`src/rtl/decode_stream.sv`:
```
// decode_stream
//   Bit-stream aligner in front of the LZS decode controller. Pops 32-bit
//   words from a first-word-fall-through FIFO into a 64-bit left-aligned
//   window and presents the next 13 unconsumed bits, MSB first. Each counted
//   stream_ack discards stream_width bits. A job ends when the in_last word
//   has been drained, or when the controller raises all_end.
//
// Ports
//   clk, rst       clock, synchronous active-high reset
//   ce_decode      job enable; dropping it returns the block to IDLE
//   all_end        end marker from the controller; the window is discarded
//   in_data/in_valid/in_last  FIFO head word, not-empty flag, final-word flag
//   in_rd          FIFO pop; in_data is captured in the same cycle
//   stream_data    next 13 bits (bit 12 oldest), zero past the end of stream
//   stream_valid   stream_data is usable
//   stream_width   bits to consume on an ack (0..13)
//   stream_ack     consume request
//   under_err      sticky: over-consume or illegal width (cleared by rst only)
module decode_stream (
  input  logic        clk,
  input  logic        rst,
  input  logic        ce_decode,
  input  logic        all_end,
  input  logic [31:0] in_data,
  input  logic        in_valid,
  input  logic        in_last,
  output logic        in_rd,
  output logic [12:0] stream_data,
  output logic        stream_valid,
  input  logic [3:0]  stream_width,
  input  logic        stream_ack,
  output logic        under_err
);

  typedef enum logic [1:0] {S_IDLE, S_RUN, S_DRAIN, S_DONE} state_t;

  state_t      state, state_nx;
  logic [63:0] win_q, win_nx;   // left-aligned; win_q[63] is the next bit
  logic [6:0]  cnt_q, cnt_nx;   // valid bits in win_q, 0..64
  logic        last_q, last_nx;
  logic        err_nx;

  logic        active, ack_ok, bad_w, over;
  logic [6:0]  w, cnt_sh;
  logic [63:0] win_sh, word_al;

  assign stream_data = win_q[63:51];

  // Consume datapath. Bits of win_q below cnt_q are always zero, so a plain
  // left shift zero-fills and a refill word can simply be OR-ed in at the
  // post-shift fill point.
  always_comb begin
    active       = (state == S_RUN) || (state == S_DRAIN);
    stream_valid = active && ((cnt_q >= 7'd13) || (last_q && (cnt_q != 7'd0)));
    // Refill decision looks only at registered count, never at the ack.
    in_rd        = !rst && (state == S_RUN) && (cnt_q <= 7'd32) && in_valid;
    ack_ok       = stream_ack && stream_valid;
    bad_w        = stream_width > 4'd13;
    w            = (ack_ok && !bad_w) ? {3'd0, stream_width} : 7'd0;
    over         = w > cnt_q;
    cnt_sh       = over ? 7'd0 : (cnt_q - w);
    win_sh       = win_q << w;
    word_al      = {in_data, 32'd0} >> cnt_sh;
  end

  always_comb begin
    state_nx = state;
    win_nx   = win_q;
    cnt_nx   = cnt_q;
    last_nx  = last_q;
    err_nx   = under_err | (ack_ok & (bad_w | over));
    case (state)
      S_IDLE: begin
        win_nx  = 64'd0;
        cnt_nx  = 7'd0;
        last_nx = 1'b0;
        if (ce_decode) state_nx = S_RUN;
      end
      S_RUN, S_DRAIN: begin
        win_nx = win_sh | (in_rd ? word_al : 64'd0);
        cnt_nx = cnt_sh + (in_rd ? 7'd32 : 7'd0);
        if (in_rd && in_last) begin
          last_nx  = 1'b1;
          state_nx = S_DRAIN;
        end
        if ((state == S_DRAIN) && ack_ok && !bad_w && (cnt_sh == 7'd0))
          state_nx = S_DONE;
        // Remaining FIFO words belong to the next job; only the window goes.
        if (all_end) begin
          state_nx = S_DONE;
          win_nx   = 64'd0;
          cnt_nx   = 7'd0;
        end
      end
      S_DONE:  state_nx = S_DONE;
      default: state_nx = S_IDLE;
    endcase
    if ((state != S_IDLE) && !ce_decode) begin
      state_nx = S_IDLE;
      win_nx   = 64'd0;
      cnt_nx   = 7'd0;
      last_nx  = 1'b0;
    end
  end

  always_ff @(posedge clk) begin
    if (rst) begin
      state     <= S_IDLE;
      win_q     <= 64'd0;
      cnt_q     <= 7'd0;
      last_q    <= 1'b0;
      under_err <= 1'b0;
    end else begin
      state     <= state_nx;
      win_q     <= win_nx;
      cnt_q     <= cnt_nx;
      last_q    <= last_nx;
      under_err <= err_nx;
    end
  end

endmodule

```
`config.mk`:
```
export PLATFORM = asap7
export DESIGN_NAME = decode_stream
export DESIGN_NICKNAME = d
export VERILOG_FILES = /design/src/rtl/decode_stream.sv
export SDC_FILE = /design/constraint.sdc
export NUM_CORES = 1
export LEC_CHECK = 0
export ABC_AREA = 1
export CAP_MARGIN = 40
export CORE_MARGIN = 1
export CORE_UTILIZATION = 40
export CORNER = TC
export CTS_BUF_LIST = BUFx4_ASAP7_75t_R
export DETAILED_ROUTE_END_ITERATION = 8
export DONT_BUFFER_PORTS = 1
export HOLD_SLACK_MARGIN = 2.0
export PLACE_DENSITY = 0.7
export SLEW_MARGIN = 10
export SYNTH_ARGS = -nofsm -noshare
export SYNTH_HDL_FRONTEND = slang
export SYNTH_SLANG_ARGS = --single-unit
```
`constraint.sdc`:
```
# times in ps, capacitances in fF
create_clock -name clk -period 680 [get_ports clk]
set_clock_uncertainty 5 [all_clocks]
set_input_delay 68 -clock clk [delete_from_list [all_inputs] [get_ports clk]]
set_output_delay 68 -clock clk [all_outputs]
set_load 2 [all_outputs]
```
* Word level (Yosys, flattened, before mapping)
Cells that the tools add are included.
** Word-level totals
- Flip-flop bits (word level) :: 75
- Latch bits :: 0
- RAM bits :: 0
- Bits in read-only memories :: 0
- Input port bits :: 43
- Output and inout port bits :: 16
- Memories :: 0
** Operators by class
- Add/subtract/negate cells :: 2
- Multiply operators :: 0
- Divide/modulo/power cells :: 0
- Magnitude comparators :: 4
- Equal/unequal tests :: 6
- Shifts and indexed selects :: 2
- Mux-type cells :: 15
- Bitwise gates (word level) :: 4
- Reduce and logical (&&, ||, !) cells :: 26
** Operator list (count)
- $mux W64 :: 2
- $pmux W64 S2 :: 1
- $or A64 B64 Y64 :: 1
- $shl A64 B4 Y64 :: 1
- $shr A64 B7 Y64 :: 1
- $mux W7 :: 2
- $pmux W7 S2 :: 1
- $logic_and A1 B1 Y1 :: 12
- $mux W2 :: 4
- $add A7 B6 Y7 :: 1
- $ge A7 B4 Y1 const B :: 1
- $gt A4 B7 Y1 :: 1
- $le A7 B6 Y1 const B :: 1
- $logic_not A7 Y1 :: 1
- $reduce_bool A7 Y1 :: 1
- $sub A7 B4 Y7 :: 1
- $mux W6 :: 1
- $pmux W2 S3 :: 1
- $eq A2 B2 Y1 const B :: 2
- $gt A4 B4 Y1 const B :: 1
- $mux W4 :: 1
- $ne A2 B2 Y1 const B :: 2
- $ne A4 B4 Y1 const B :: 1
- $reduce_and A2 Y1 :: 2
- 10 further kinds :: 16

* Logic depth before layout (Yosys ltp)
Gate-level depths: netlist of the first run.
- Word-level depth :: 14
- Mapped depth :: 23
- Gate-level depth less buffers :: 21

* Worst setup path after synthesis of the first run
No wires, ideal clock.
- Path type :: register -> register
- Start :: reg cnt_q[1]
- End :: reg win_q[43]
- Arrival :: 669.4 ps
- Data required time :: 653.5 ps
- Setup slack :: -15.9 ps
- Cell stages (with the launch flop) :: 21
- Path buffers :: 5
- Period minus slack after synthesis :: 695.9 ps
- Cells stage by stage :: DFFHQNx1 AND2x2 AOI21x1 OAI21x1 NOR3x2 NAND2x2 BUFx4f BUFx2 BUFx2 BUFx2 FAx1 NOR2x2 INVx2 BUFx3 OAI21x1 AOI21x1 OAI21x1 OR3x1 AOI21x1 OAI21x1 AOI21x1
** On the way
- Word-level cells in the longest chain between the ends :: 14
- Elaborated cells on any way between the ends :: 20
- Those cells by class :: add/sub: 1; order compare: 3; shift: 2; mux: 5; bitwise: 1; reduce/logical: 8
** RTL lines
- start: declaration :: RTL line 39 : logic [6:0] cnt_q, cnt_nx;
- start signal: assignment :: RTL line 116 : cnt_q <= cnt_nx;
- parallel branches: the longest is 11 deep, another holds $ge A7 B4 Y1
- $or A64 B64 Y64 * :: RTL line 80 : win_nx = win_sh | (in_rd ? word_al : 64'd0);
- $mux W64 * :: RTL line 89 : if (all_end) begin
- $pmux W64 S2 * :: RTL line 72 : case (state)
- end signal: assignment :: RTL line 115 : win_q <= win_nx;
- end: declaration :: RTL line 38 : logic [63:0] win_q, win_nx;
Mark *: on every way between the ends.
A chain may end at the register's enable or synchronous reset.

* Worst setup path in the final report of the first run
- Start :: reg cnt_q[1]
- End :: reg win_q[30]
The elaborated chain is that of the path after synthesis.

==> results.toml, run 1 <==
[yosys]
synth_cells = 1574
yosysWarnings = 1
synth_top_area_cell = "AOI21x1"
yosysMostFrequentCell = "AOI21x1"
ys_seq_elements = 75
synthTopCellsByCount = "AOI21x1 (247), AO21x1 (234), OAI21x1 (192), INVx1 (140), NOR2x1 (138)"
synth_area_leaders = "AOI21x1 (18%), OAI21x1 (14%), DFFHQNx1 (13%)"
async_flop_share_pct = 0
synthFlopType = "DFFHQNx1"
syn_nets = 1619
syn_avg_cell_area_um2 = 0.104
synth_cell_type_count = 36
ys_seq_area_share_pct = 13.3
synth_top_area_share_pct = 17.6
netlist_area_um2 = 164

[grt]
grt_pass1_wl_um = 6560
grt_max_degree = 77
global_route.usage.total_pct = 10.4
grt_overflow = 0
grt_pass1_vias = 12014

[place]
place_inst = 1618
post-dp-hpwl_um = 3420
port_buffers = 0
globalplace.congestion = 0.674

[timing]
fin_crit_ps = 638
grt_setup_unrepaired = "no"
worst_pin_slew_ps = 283
maxSlewViolCount = 0
fmax_mhz = 1570
hold_viol = 0
fin_crit_sh_pct = 93.8
setup_viol = 0
fin_setup_tns_ps = 0
slew_headroom_pct = 11.6

[floorplanning]
core_area_um2 = 404
initial_core_util_pct = 40.7
die_x_um = 22.3
ioPinCount = 59
rows = 74
die_area_um2 = 495
die_h_um = 22.3

[clock_network]
cts_resized = 0
cts_tree = "built"
holdBufCountCts = 2
clk_latency_ps = 69
clk_pin_slew_ps = 29
clk_path_buf_depth = 2
htree_num_levels = 3
postCtsSetupBuffers = 0
cts_sinks = 75
numCtsBuffers = 9
root_buffer = "BUFx4"

[drt]
wl_um = 4350
drtIter0Drc = 304
vias = 13593
routed_via_density = 8.30
drc = 0
wl_per_cell_um = 2.66
drt_pass1_iterations = 4
postRouteAntennaNets = 0

[finish]
nets = 1529
final_layout_size_suffix_gt1_share_pct = 17.3
n_antenna_cell = 0
fin_cells = 1637
syn_to_final_growth_pct = -0.417

[pwr]
total_power_uw = 291
ir_worst_vdd_mv = 0.844
cellPowerDensity_mw_per_mm2 = 1780
power.leakage_uw = 0.167

[flow_run]
drv_cap = 0

[setup_path]
r2r_slack_ps = 42
cp.required_ps = 726
worst-setup-path-type = "reg -> reg"
start_kind = "flop"
arrival_ps = 684
cp_max_fo = 33
crit_path_end_kind = "flop"

[min_path]
hp-class = "in -> reg"

[run_status]
status = "completed"
[layout by cell type, fill, tap and decap left out, types with 6 or more instances in the layout]
cell type and n:
DFFHQNx1 75, INVx2 13, NOR2x1 138, AO21x1 233
OA21x2 69, AND3x1 15, BUFx6f 8, AO32x1 6
NOR3x1 29, OAI21x1 192, BUFx4 9, INVx1 133
NAND2x1 126, OR3x1 20, AOI21x1 247, BUFx3 22
AND2x2 105
[per-stage QoR]
| step | setup WS, ps | util, % | instance area, um2 | hold WS, ps |
|---|---|---|---|---|
| 4_1_cts | 53.5 | 40.4 | 163 | 12.8 |
| 3_3_place_gp | 68.3 | 39.9 | 161 | 67.0 |
| 2_1_floorplan | 0.967 | - | 164 | 63.6 |
| 3_5_place_dp | 61.3 | 40.0 | 161 | 67.0 |
| 6_report | 42.2 | 40.5 | 163 | 15.1 |
| 5_1_grt | 24.7 | 40.5 | 163 | 11.2 |
[sequential cells by signal (all words and copies together), names as in the netlist]
register	count
win_q	64
state	2
under_err	1
cnt_q	7
last_q	1
[area by class of cell]
cell class | instances | area [um2]
Tap cell | 148 | 4.32
Multi-Input combinational cell | 1216 | 125
Fill cell | 2080 | 240
Clock buffer | 9 | 0.919
Sequential cell | 75 | 21.9
Inverter | 146 | 6.59
Clock inverter | 7 | 0.642
Timing Repair Buffer | 36 | 4.40
[cell families (layout without fill, tap and decap cells)]
kind of cell | after synthesis | in the layout | synth area share (%)
buffers and inverters | 283 | 198 | 10.7
DFF | 75 | 75 | 13.3
AOI/OAI and AO/OA | 758 | 758 | 49.3
xor gates and xnor gates | 5 | 5 | 0.488
adders and majority gates | 2 | 2 | 0.249
and+or+nand+nor | 451 | 451 | 25.9
[metal layers]
| layer | GRT usage (%) | routed length, um |
|---|---|---|
| M3 | 21.4 | 2180 |
| M4 | 3.47 | 566 |
| M7 | 0 | 0 |
| M6 | 0 | 0 |
| M2 | 23.2 | 1490 |
| M5 | 2.03 | 117 |
[where the power goes]
| group | internal [uW] | leakage (uW) | switching, uW |
|---|---|---|---|
| clock | 29.4 | 0.00184 | 56.6 |
| combinational | 16.8 | 0.149 | 55.7 |
| sequential | 131 | 0.0164 | 0.971 |
| total | 177 | 0.167 | 113 |
[final timing paths]
check | depth (start not counted) | end | start
setup / recovery | 17 | win_q[30]$_SDFFE_PP0P_ | cnt_q[1]$_SDFFE_PP0P_
hold / removal | 3 | under_err$_SDFF_PP0_ | rst
setup reg to reg | 17 | win_q[30]$_SDFFE_PP0P_ | cnt_q[1]$_SDFFE_PP0P_
hold reg to reg | 2 | win_q[44]$_SDFFE_PP0P_ | win_q[44]$_SDFFE_PP0P_
[worst max-delay path, stage by stage, from the launching register on]
cell      delay (ps)
DFFHQNx1          75
AND2x2            33
AOI21x1           12
OAI21x1           29
NOR3x2            42
NAND3x1           42
FAx1              58
BUFx3             32
NOR2x2            14
BUFx3             72
OAI21x1           38
AOI21x1           26
OAI21x1           18
NAND2x1           33
AOI21x1           18
AOI21x1           20
OAI21x1           17
AOI21x1           15
(Power assumes the default switching activity.)
==> run 2: changes to the inputs <==
--- a/config.mk
+++ b/config.mk
@@ -15,6 +15,7 @@
 export DONT_BUFFER_PORTS = 1
 export HOLD_SLACK_MARGIN = 2.0
 export PLACE_DENSITY = 0.7
+export RECOVER_POWER = 25
 export SLEW_MARGIN = 10
 export SYNTH_ARGS = -nofsm -noshare
 export SYNTH_HDL_FRONTEND = slang
==> constraint.sdc (replaced) <==
# times in ps, capacitances in fF
create_clock -name clk -period 680 [get_ports clk]
set_clock_uncertainty 5 [all_clocks]
set_input_delay 68 -clock clk [delete_from_list [all_inputs] [get_ports clk]]
set_output_delay 68 -clock clk [all_outputs]
set_load 1 [all_outputs]
==> run 2 against run 1 <==
The flow now finishes with violations (max-slew violations). Non-clock buffer count rose by 1. Sequential share of layout area barely moved. Global-route usage about the same. Count of clock-buffer cells in the layout is 2 higher. Combinational power shrank 0.7%. First-iteration DRC count up 8.9%. Register-to-register slack worse by 3 ps. Critical path depth is 1 higher. Core utilization about the same. Via count shrank 0.90%. Die area unchanged.
==> results.toml, run 2 (same netlist as run 1, synthesis figures left out) <==
[setup_path]
critPathSlowestCell = "DFFHQNx1"
slowest_delay_ps = 67
endpoint = "win_q[12]$_SDFFE_PP0P_"
crit_path_end_kind = "flop"
worstPathCellList = "NAND2x1, NOR2x1, NAND2x1, OAI21x1, NOR3x2, NAND2x1, AO21x1, AOI21x1, BUFx6f, NOR2x1, NOR2x1, OAI21x1, AOI21x1, NAND2x1, OR3x1, AOI21x1, OAI21x1, AOI21x1"
cp_max_fo = 37
critical_path.startpoint = "cnt_q[6]$_SDFFE_PP0P_"
cp.required_ps = 725
r2r-start = "cnt_q[6]$_SDFFE_PP0P_"
r2r_cells = 18
worst-setup-path-type = "reg -> reg"
r2r_slack_ps = 39
path_buf_inv = 1
start_kind = "flop"
reg2reg_to = "win_q[12]$_SDFFE_PP0P_"
arrival_ps = 685
crit_cells = 18
crit_family = "simple AND/OR/NAND/NOR gates"

[drt]
routed_via_density = 8.22
wl_um = 4330
drc = 0
drt_pass1_iterations = 4
drtIter0Drc = 331
postRouteAntennaNets = 0
vias = 13470
wl_per_cell_um = 2.65

[grt]
grt_pass1_vias = 12060
grt_pass1_wl_um = 6560
m2_usage_pct = 23.6
grt_max_degree = 77
m4_usage_pct = 3.04
gr-max-usage-layer = "M2"
grt_overflow = 0
global_route.usage.total_pct = 10.4
use_m3_pct = 21.5

[finish]
layout_commonest_cell = "AOI21x1"
syn_to_final_growth_pct = -0.497
n_antenna_cell = 0
fillers = 2081
largest_register_ffs = 64
design_area_um2 = 163
fin_cells = 1638
final_util_pct = 40.5
top_register = "win_q"
layout_common_cells = "AOI21x1 (247), AO21x1 (233), OAI21x1 (192), NOR2x1 (138), INVx1 (133)"
nets = 1530
final_layout_size_suffix_gt1_share_pct = 17.3
reg.largest.list = "win_q: 64 flops, cnt_q: 7 flops, state: 2 flops"

[pwr]
share_seq_of_total_power_pct = 46.1
swShare_pct = 37.4
pwr-share-clk_pct = 28.7
p_switching_uw = 107
cellPowerDensity_mw_per_mm2 = 1760
ir_worst_vdd_mv = 0.930
power.leakage_uw = 0.167
intPower_uw = 179
p_comb_share_pct = 25.2
total_power_uw = 287

[flow_run]
drv_cap = 0

[timing]
setup_viol = 0
fin_crit_ps = 641
hold_viol = 0
fin_setup_tns_ps = 0
fin_crit_sh_pct = 94.2
worst_pin_slew_ps = 445
slew_headroom_pct = -39.0
grt_setup_unrepaired = "no"
maxSlewViolCount = 63
fmax_mhz = 1560

[floorplanning]
rows = 74
ioPinCount = 59
initial_core_util_pct = 40.7
die_h_um = 22.3
core_area_um2 = 404
die_area_um2 = 495
die_x_um = 22.3

[clock_network]
cts_sinks = 75
cts_tree = "built"
clk_pin_slew_ps = 26
htree_num_levels = 3
clk_latency_ps = 67
root_buffer = "BUFx4"
clk_path_buf_depth = 2
numCtsBuffers = 9
cts_resized = 0

[run_status]
violations = "max-slew violations"
status = "complete, but fails checks"

[place]
globalplace.congestion = 0.666
place_area_um2 = 161
post-dp-hpwl_um = 3430
port_buffers = 0
place_inst = 1619

[min_path]
hp-class = "in -> reg"
==> run 2: cell types whose count changed in the layout (fill, tap and decap cells not counted), sizes merged <==
cell	change
BUF	+3
INV	-2
==> run 2: worst register-to-register path: stages (launching register included) <==
cell      delay (ps)
DFFHQNx1          67
NAND2x1           24
NOR2x1            17
NAND2x1           19
OAI21x1           23
NOR3x2            40
NAND2x1           32
AO21x1            40
AOI21x1           36
BUFx6f            46
NOR2x1            65
NOR2x1            32
OAI21x1           19
AOI21x1           27
NAND2x1           33
OR3x1             48
AOI21x1           19
OAI21x1           16
AOI21x1           17
==> run 2: worst min path at each step <==
stage / slack [ps] / cells past startpoint / start / end
6_report: 19 / 3 / ce_decode / state[0]$_SDFFE_PP0P_
5_1_grt: 16 / 3 / ce_decode / state[0]$_SDFFE_PP0P_
4_1_cts: 18 / 3 / ce_decode / state[0]$_SDFFE_PP0P_
3_5_place_dp: 67 / 2 / win_q[44]$_SDFFE_PP0P_ / win_q[44]$_SDFFE_PP0P_
3_3_place_gp: 67 / 2 / win_q[44]$_SDFFE_PP0P_ / win_q[44]$_SDFFE_PP0P_
2_1_floorplan: 64 / 2 / win_q[44]$_SDFFE_PP0P_ / win_q[44]$_SDFFE_PP0P_
==> run 2: metrics by stage <==
step,setup WS (ps),hold slack (ps)
after floorplan,0.968,63.6
after global routing,22.7,16.1
final,39.5,19.1
after detailed placement,53.0,66.7
after CTS,47.7,17.6
after global placement,56.0,67.1
==> run 2: cell type report <==
class	count	area [um2]	share of cell area [%]
multi-input cells	1216	125	76.4
flip-flops and latches	75	21.9	13.4
clock inverters	5	0.365	0.223
well taps	148	4.32	2.64
repair buffers	37	4.34	2.66
clock buffers	11	1.12	0.687
inverters	146	6.59	4.03
==> run 2: power groups by stage <==
| stage | Clock (uW) | Sequential [uW] | Combinational (uW) |
|---|---|---|---|
| finish | 82.5 | 132 | 72.2 |
| global placement | 0 | 138 | 71.2 |
| detailed placement | 0 | 138 | 71.4 |
| floorplan | 0 | 137 | 66.6 |
| global route | 86.6 | 132 | 74.7 |
| CTS | 82.9 | 132 | 71.7 |
==> run 2: routing by layer <==
metal / part of all wire [%] / wire, um / up-vias
M1: - / - / 5129
M2: 34 / 1490 / 7302
M3: 50 / 2180 / 938
M4: 13 / 556 / 95
M5: 2.4 / 103 / 6
M6: 0.12 / 5 / 0
M7: 0 / 0 / -
==> run 2: repair_timing <==
| item | 4_1_cts | 5_1_grt |
|---|---|---|
| hold endpoints to repair | 2 | 0 |
| setup endpoints to repair | 0 | 0 |
| hold buffers | 2 | 0 |
| setup buffers | 0 | 0 |
==> run 3: changes to the inputs <==
--- a/config.mk
+++ b/config.mk
@@ -5,7 +5,6 @@
 export SDC_FILE = /design/constraint.sdc
 export NUM_CORES = 1
 export LEC_CHECK = 0
-export ABC_AREA = 1
 export CAP_MARGIN = 40
 export CORE_MARGIN = 1
 export CORE_UTILIZATION = 40
==> run 3 against run 2 <==
The flow now finishes without violations. Cell area is 7.8% lower. Register-to-register slack better by 3 ps. Cell count is 12% lower. Global-route usage is 1.7 points higher. Flip-flop and latch count stayed put. Non-clock buffer count is 15 higher. Synthesized area is 7.9% lower. Combinational power is 28% lower. Maximum frequency is 0.42% higher. Critical path depth is 1 lower. Core utilization is 0.060 points higher. Hold slack worse by 11 ps. Largest cell class unchanged.
==> results.toml, run 3 <==
[yosys]
synth_adder_area_share_pct = 0.270
synth_area_leaders = "DFFHQNx1 (14%), AO21x1 (9.3%), AND2x2 (8.8%)"
syn_nets = 1422
ys_seq_area_share_pct = 14.5
synthSimpleGateAreaFrac_pct = 25.1
synth_compound_area_share_pct = 48.9
synthTopCellsByCount = "AO21x1 (160), AND2x2 (152), BUFx2 (131), OA21x2 (116), OA211x2 (97)"
synth_top_area_share_pct = 14.5
synth_comb_area_leader = "compound AO/OA/AOI/OAI gates"
synth_top_area_cell = "DFFHQNx1"
synth_cells = 1377
async_flop_share_pct = 0
yosysWarnings = 1
synth-xor-area-share_pct = 0.752
synthFlopType = "DFFHQNx1"
ys_seq_elements = 75
synth_cell_type_count = 48
netlist_area_um2 = 151
yosysMostFrequentCell = "AO21x1"
syn_avg_cell_area_um2 = 0.110

[timing]
timing.hold.ws_ps = 8.27
fin_crit_ps = 638
fin_crit_sh_pct = 93.8
worst_pin_slew_ps = 238
grt_setup_unrepaired = "no"
slew_headroom_pct = 25.8
hold_viol = 0
setup_viol = 0
maxSlewViolCount = 0
fmax_mhz = 1570

[floorplanning]
ioPinCount = 59
rows = 71
core_area_um2 = 372
die_x_um = 21.4
initial_core_util_pct = 40.7
die_area_um2 = 460
die_h_um = 21.4

[place]
place_area_um2 = 149
post-dp-hpwl_um = 3570
port_buffers = 0
globalplace.congestion = 0.693
place_inst = 1416

[clock_network]
numCtsBuffers = 9
htree_num_levels = 3
root_buffer = "BUFx4"
postCtsSetupBuffers = 0
clk_pin_slew_ps = 28
cts_tree = "built"
cts_sinks = 75
cts_resized = 0
clk_latency_ps = 68
holdBufCountCts = 0
clk_path_buf_depth = 2

[min_path]
whs_path_depth = 2
min_to = "under_err$_SDFF_PP0_"
hp-class = "in -> reg"
hp-start = "rst"

[setup_path]
reg2reg_to = "win_q[0]$_SDFFE_PP0P_"
r2r_slack_ps = 42
crit_top_cell = "AO21x1"
r2r_cells = 17
worst-setup-path-type = "reg -> reg"
r2r-start = "cnt_q[6]$_SDFFE_PP0P_"
path_buf_inv = 4
arrival_ps = 698
cp.required_ps = 741
slowest_delay_ps = 74
crit_path_end_kind = "flop"
cp_max_fo = 23
worstPathCellList = "AND3x1, OA211x2, NOR3x1, INVx2, FAx1, BUFx3, INVx1, BUFx3, AO21x1, OR3x1, AO21x1, OA221x2, AO22x1, AO221x1, AO21x1, AO32x1, AND3x1"
start_kind = "flop"
crit_family = "compound AO/OA/AOI/OAI gates"
critPathSlowestCell = "DFFHQNx1"

[pwr]
power.leakage_uw = 0.167
p_comb_share_pct = 19.6
share_seq_of_total_power_pct = 49.1
pwr-share-clk_pct = 31.3
swShare_pct = 32.7
intPower_uw = 179
ir_worst_vdd_mv = 0.838
p_switching_uw = 86.8
cellPowerDensity_mw_per_mm2 = 1760

[finish]
n_antenna_cell = 0
nets = 1335
syn_to_final_growth_pct = -0.405
fillers = 1834
reg.largest.list = "win_q: 64 flops, cnt_q: 7 flops, state: 2 flops"
largest_register_ffs = 64
fin_cells = 1437
design_area_um2 = 151
layout_common_cells = "AO21x1 (160), AND2x2 (152), OA21x2 (116), OA211x2 (97), INVx1 (94)"
final_layout_size_suffix_gt1_share_pct = 41.8
top_register = "win_q"
layout_commonest_cell = "AO21x1"
final_util_pct = 40.5

[flow_run]
drv_cap = 0

[grt]
global_route.usage.total_pct = 12.0
grt_max_degree = 66
grt_pass1_wl_um = 6950
grt_overflow = 0
grt_pass1_vias = 11906

[drt]
drc = 0
routed_via_density = 10.1
postRouteAntennaNets = 0
drt_pass1_iterations = 6
vias = 14470
wl_m2_um = 1410
wl_um = 4800
wl_per_cell_um = 3.34
m3_length_um = 2260
m4_length_um = 907
drtIter0Drc = 652

[run_status]
status = "completed"
-- run 3: cell count changes in the layout (fill, tap and decap cells not counted), sizes merged, moves of 58 or more --
cell   previous run  this run
OA211             3        97
NOR2            142        22
AOI21           247        13
NAND2           128        70
AO221             3        75
AO21            234       162
OAI21           192        13
-- run 3: worst max path at each step --
stage,start,endpoint,cells past startpoint
2_1_floorplan,cnt_q[4]$_SDFFE_PP0P_,win_q[12]$_SDFFE_PP0P_,20
3_3_place_gp,cnt_q[2]$_SDFFE_PP0P_,win_q[32]$_SDFFE_PP0P_,13
3_5_place_dp,cnt_q[6]$_SDFFE_PP0P_,win_q[32]$_SDFFE_PP0P_,13
4_1_cts,cnt_q[6]$_SDFFE_PP0P_,win_q[32]$_SDFFE_PP0P_,13
5_1_grt,cnt_q[6]$_SDFFE_PP0P_,win_q[0]$_SDFFE_PP0P_,17
6_report,cnt_q[6]$_SDFFE_PP0P_,win_q[0]$_SDFFE_PP0P_,17
-- run 3: worst reg2reg max path, stage by stage (launching register included) --
cell and delay [ps]:
DFFHQNx1 74, AND3x1 47, OA211x2 46, NOR3x1 25
INVx2 17, FAx1 41, BUFx3 43, INVx1 29
BUFx3 38, AO21x1 32, OR3x1 29, AO21x1 24
OA221x2 30, AO22x1 28, AO221x1 42, AO21x1 36
AO32x1 35, AND3x1 18
-- run 3: stage by stage --
stage	setup TNS, ps	power [uW]	worst slack (ps)
2_1_floorplan	-314	179	-17.6
3_3_place_gp	0	186	20.2
3_5_place_dp	0	187	7.51
4_1_cts	0	263	4.83
5_1_grt	0	269	23.4
6_report	0	266	42.2
-- run 3: power by group through the flow --
stage	clock, uW	combinational, uW	sequential (uW)
floorplan	0	43.1	136
global placement	0	49.9	136
detailed placement	0	50.7	136
CTS	81.6	50.8	131
global route	85.8	53.0	130
finish	83.0	52.1	130
-- run 3: cell families after synthesis --
logic type,after synthesis
buf+inv,245
flops,75
simple gates,421
xor+xnor,7
fa+ha+maj,2
compound gates,627
-- run 3: final cells by class --
cell class / count / area (um2) / area share [%]
Sequential cell: 75 / 21.9 / 14.5
Timing Repair Buffer: 52 / 5.38 / 3.57
Clock inverter: 7 / 0.539 / 0.358
Inverter: 95 / 4.17 / 2.77
Tap cell: 142 / 4.14 / 2.75
Clock buffer: 9 / 0.919 / 0.610
Multi-Input combinational cell: 1057 / 114 / 75.4
-- run 3: routing by layer --
layer,track usage [%],part of all wire (%),up-vias
M7,0.234,0.21,-
M6,0.150,0.31,4
M4,4.23,19,230
M1,-,-,4986
M2,27.1,29,7527
M3,24.1,47,1708
M5,2.83,4.1,15
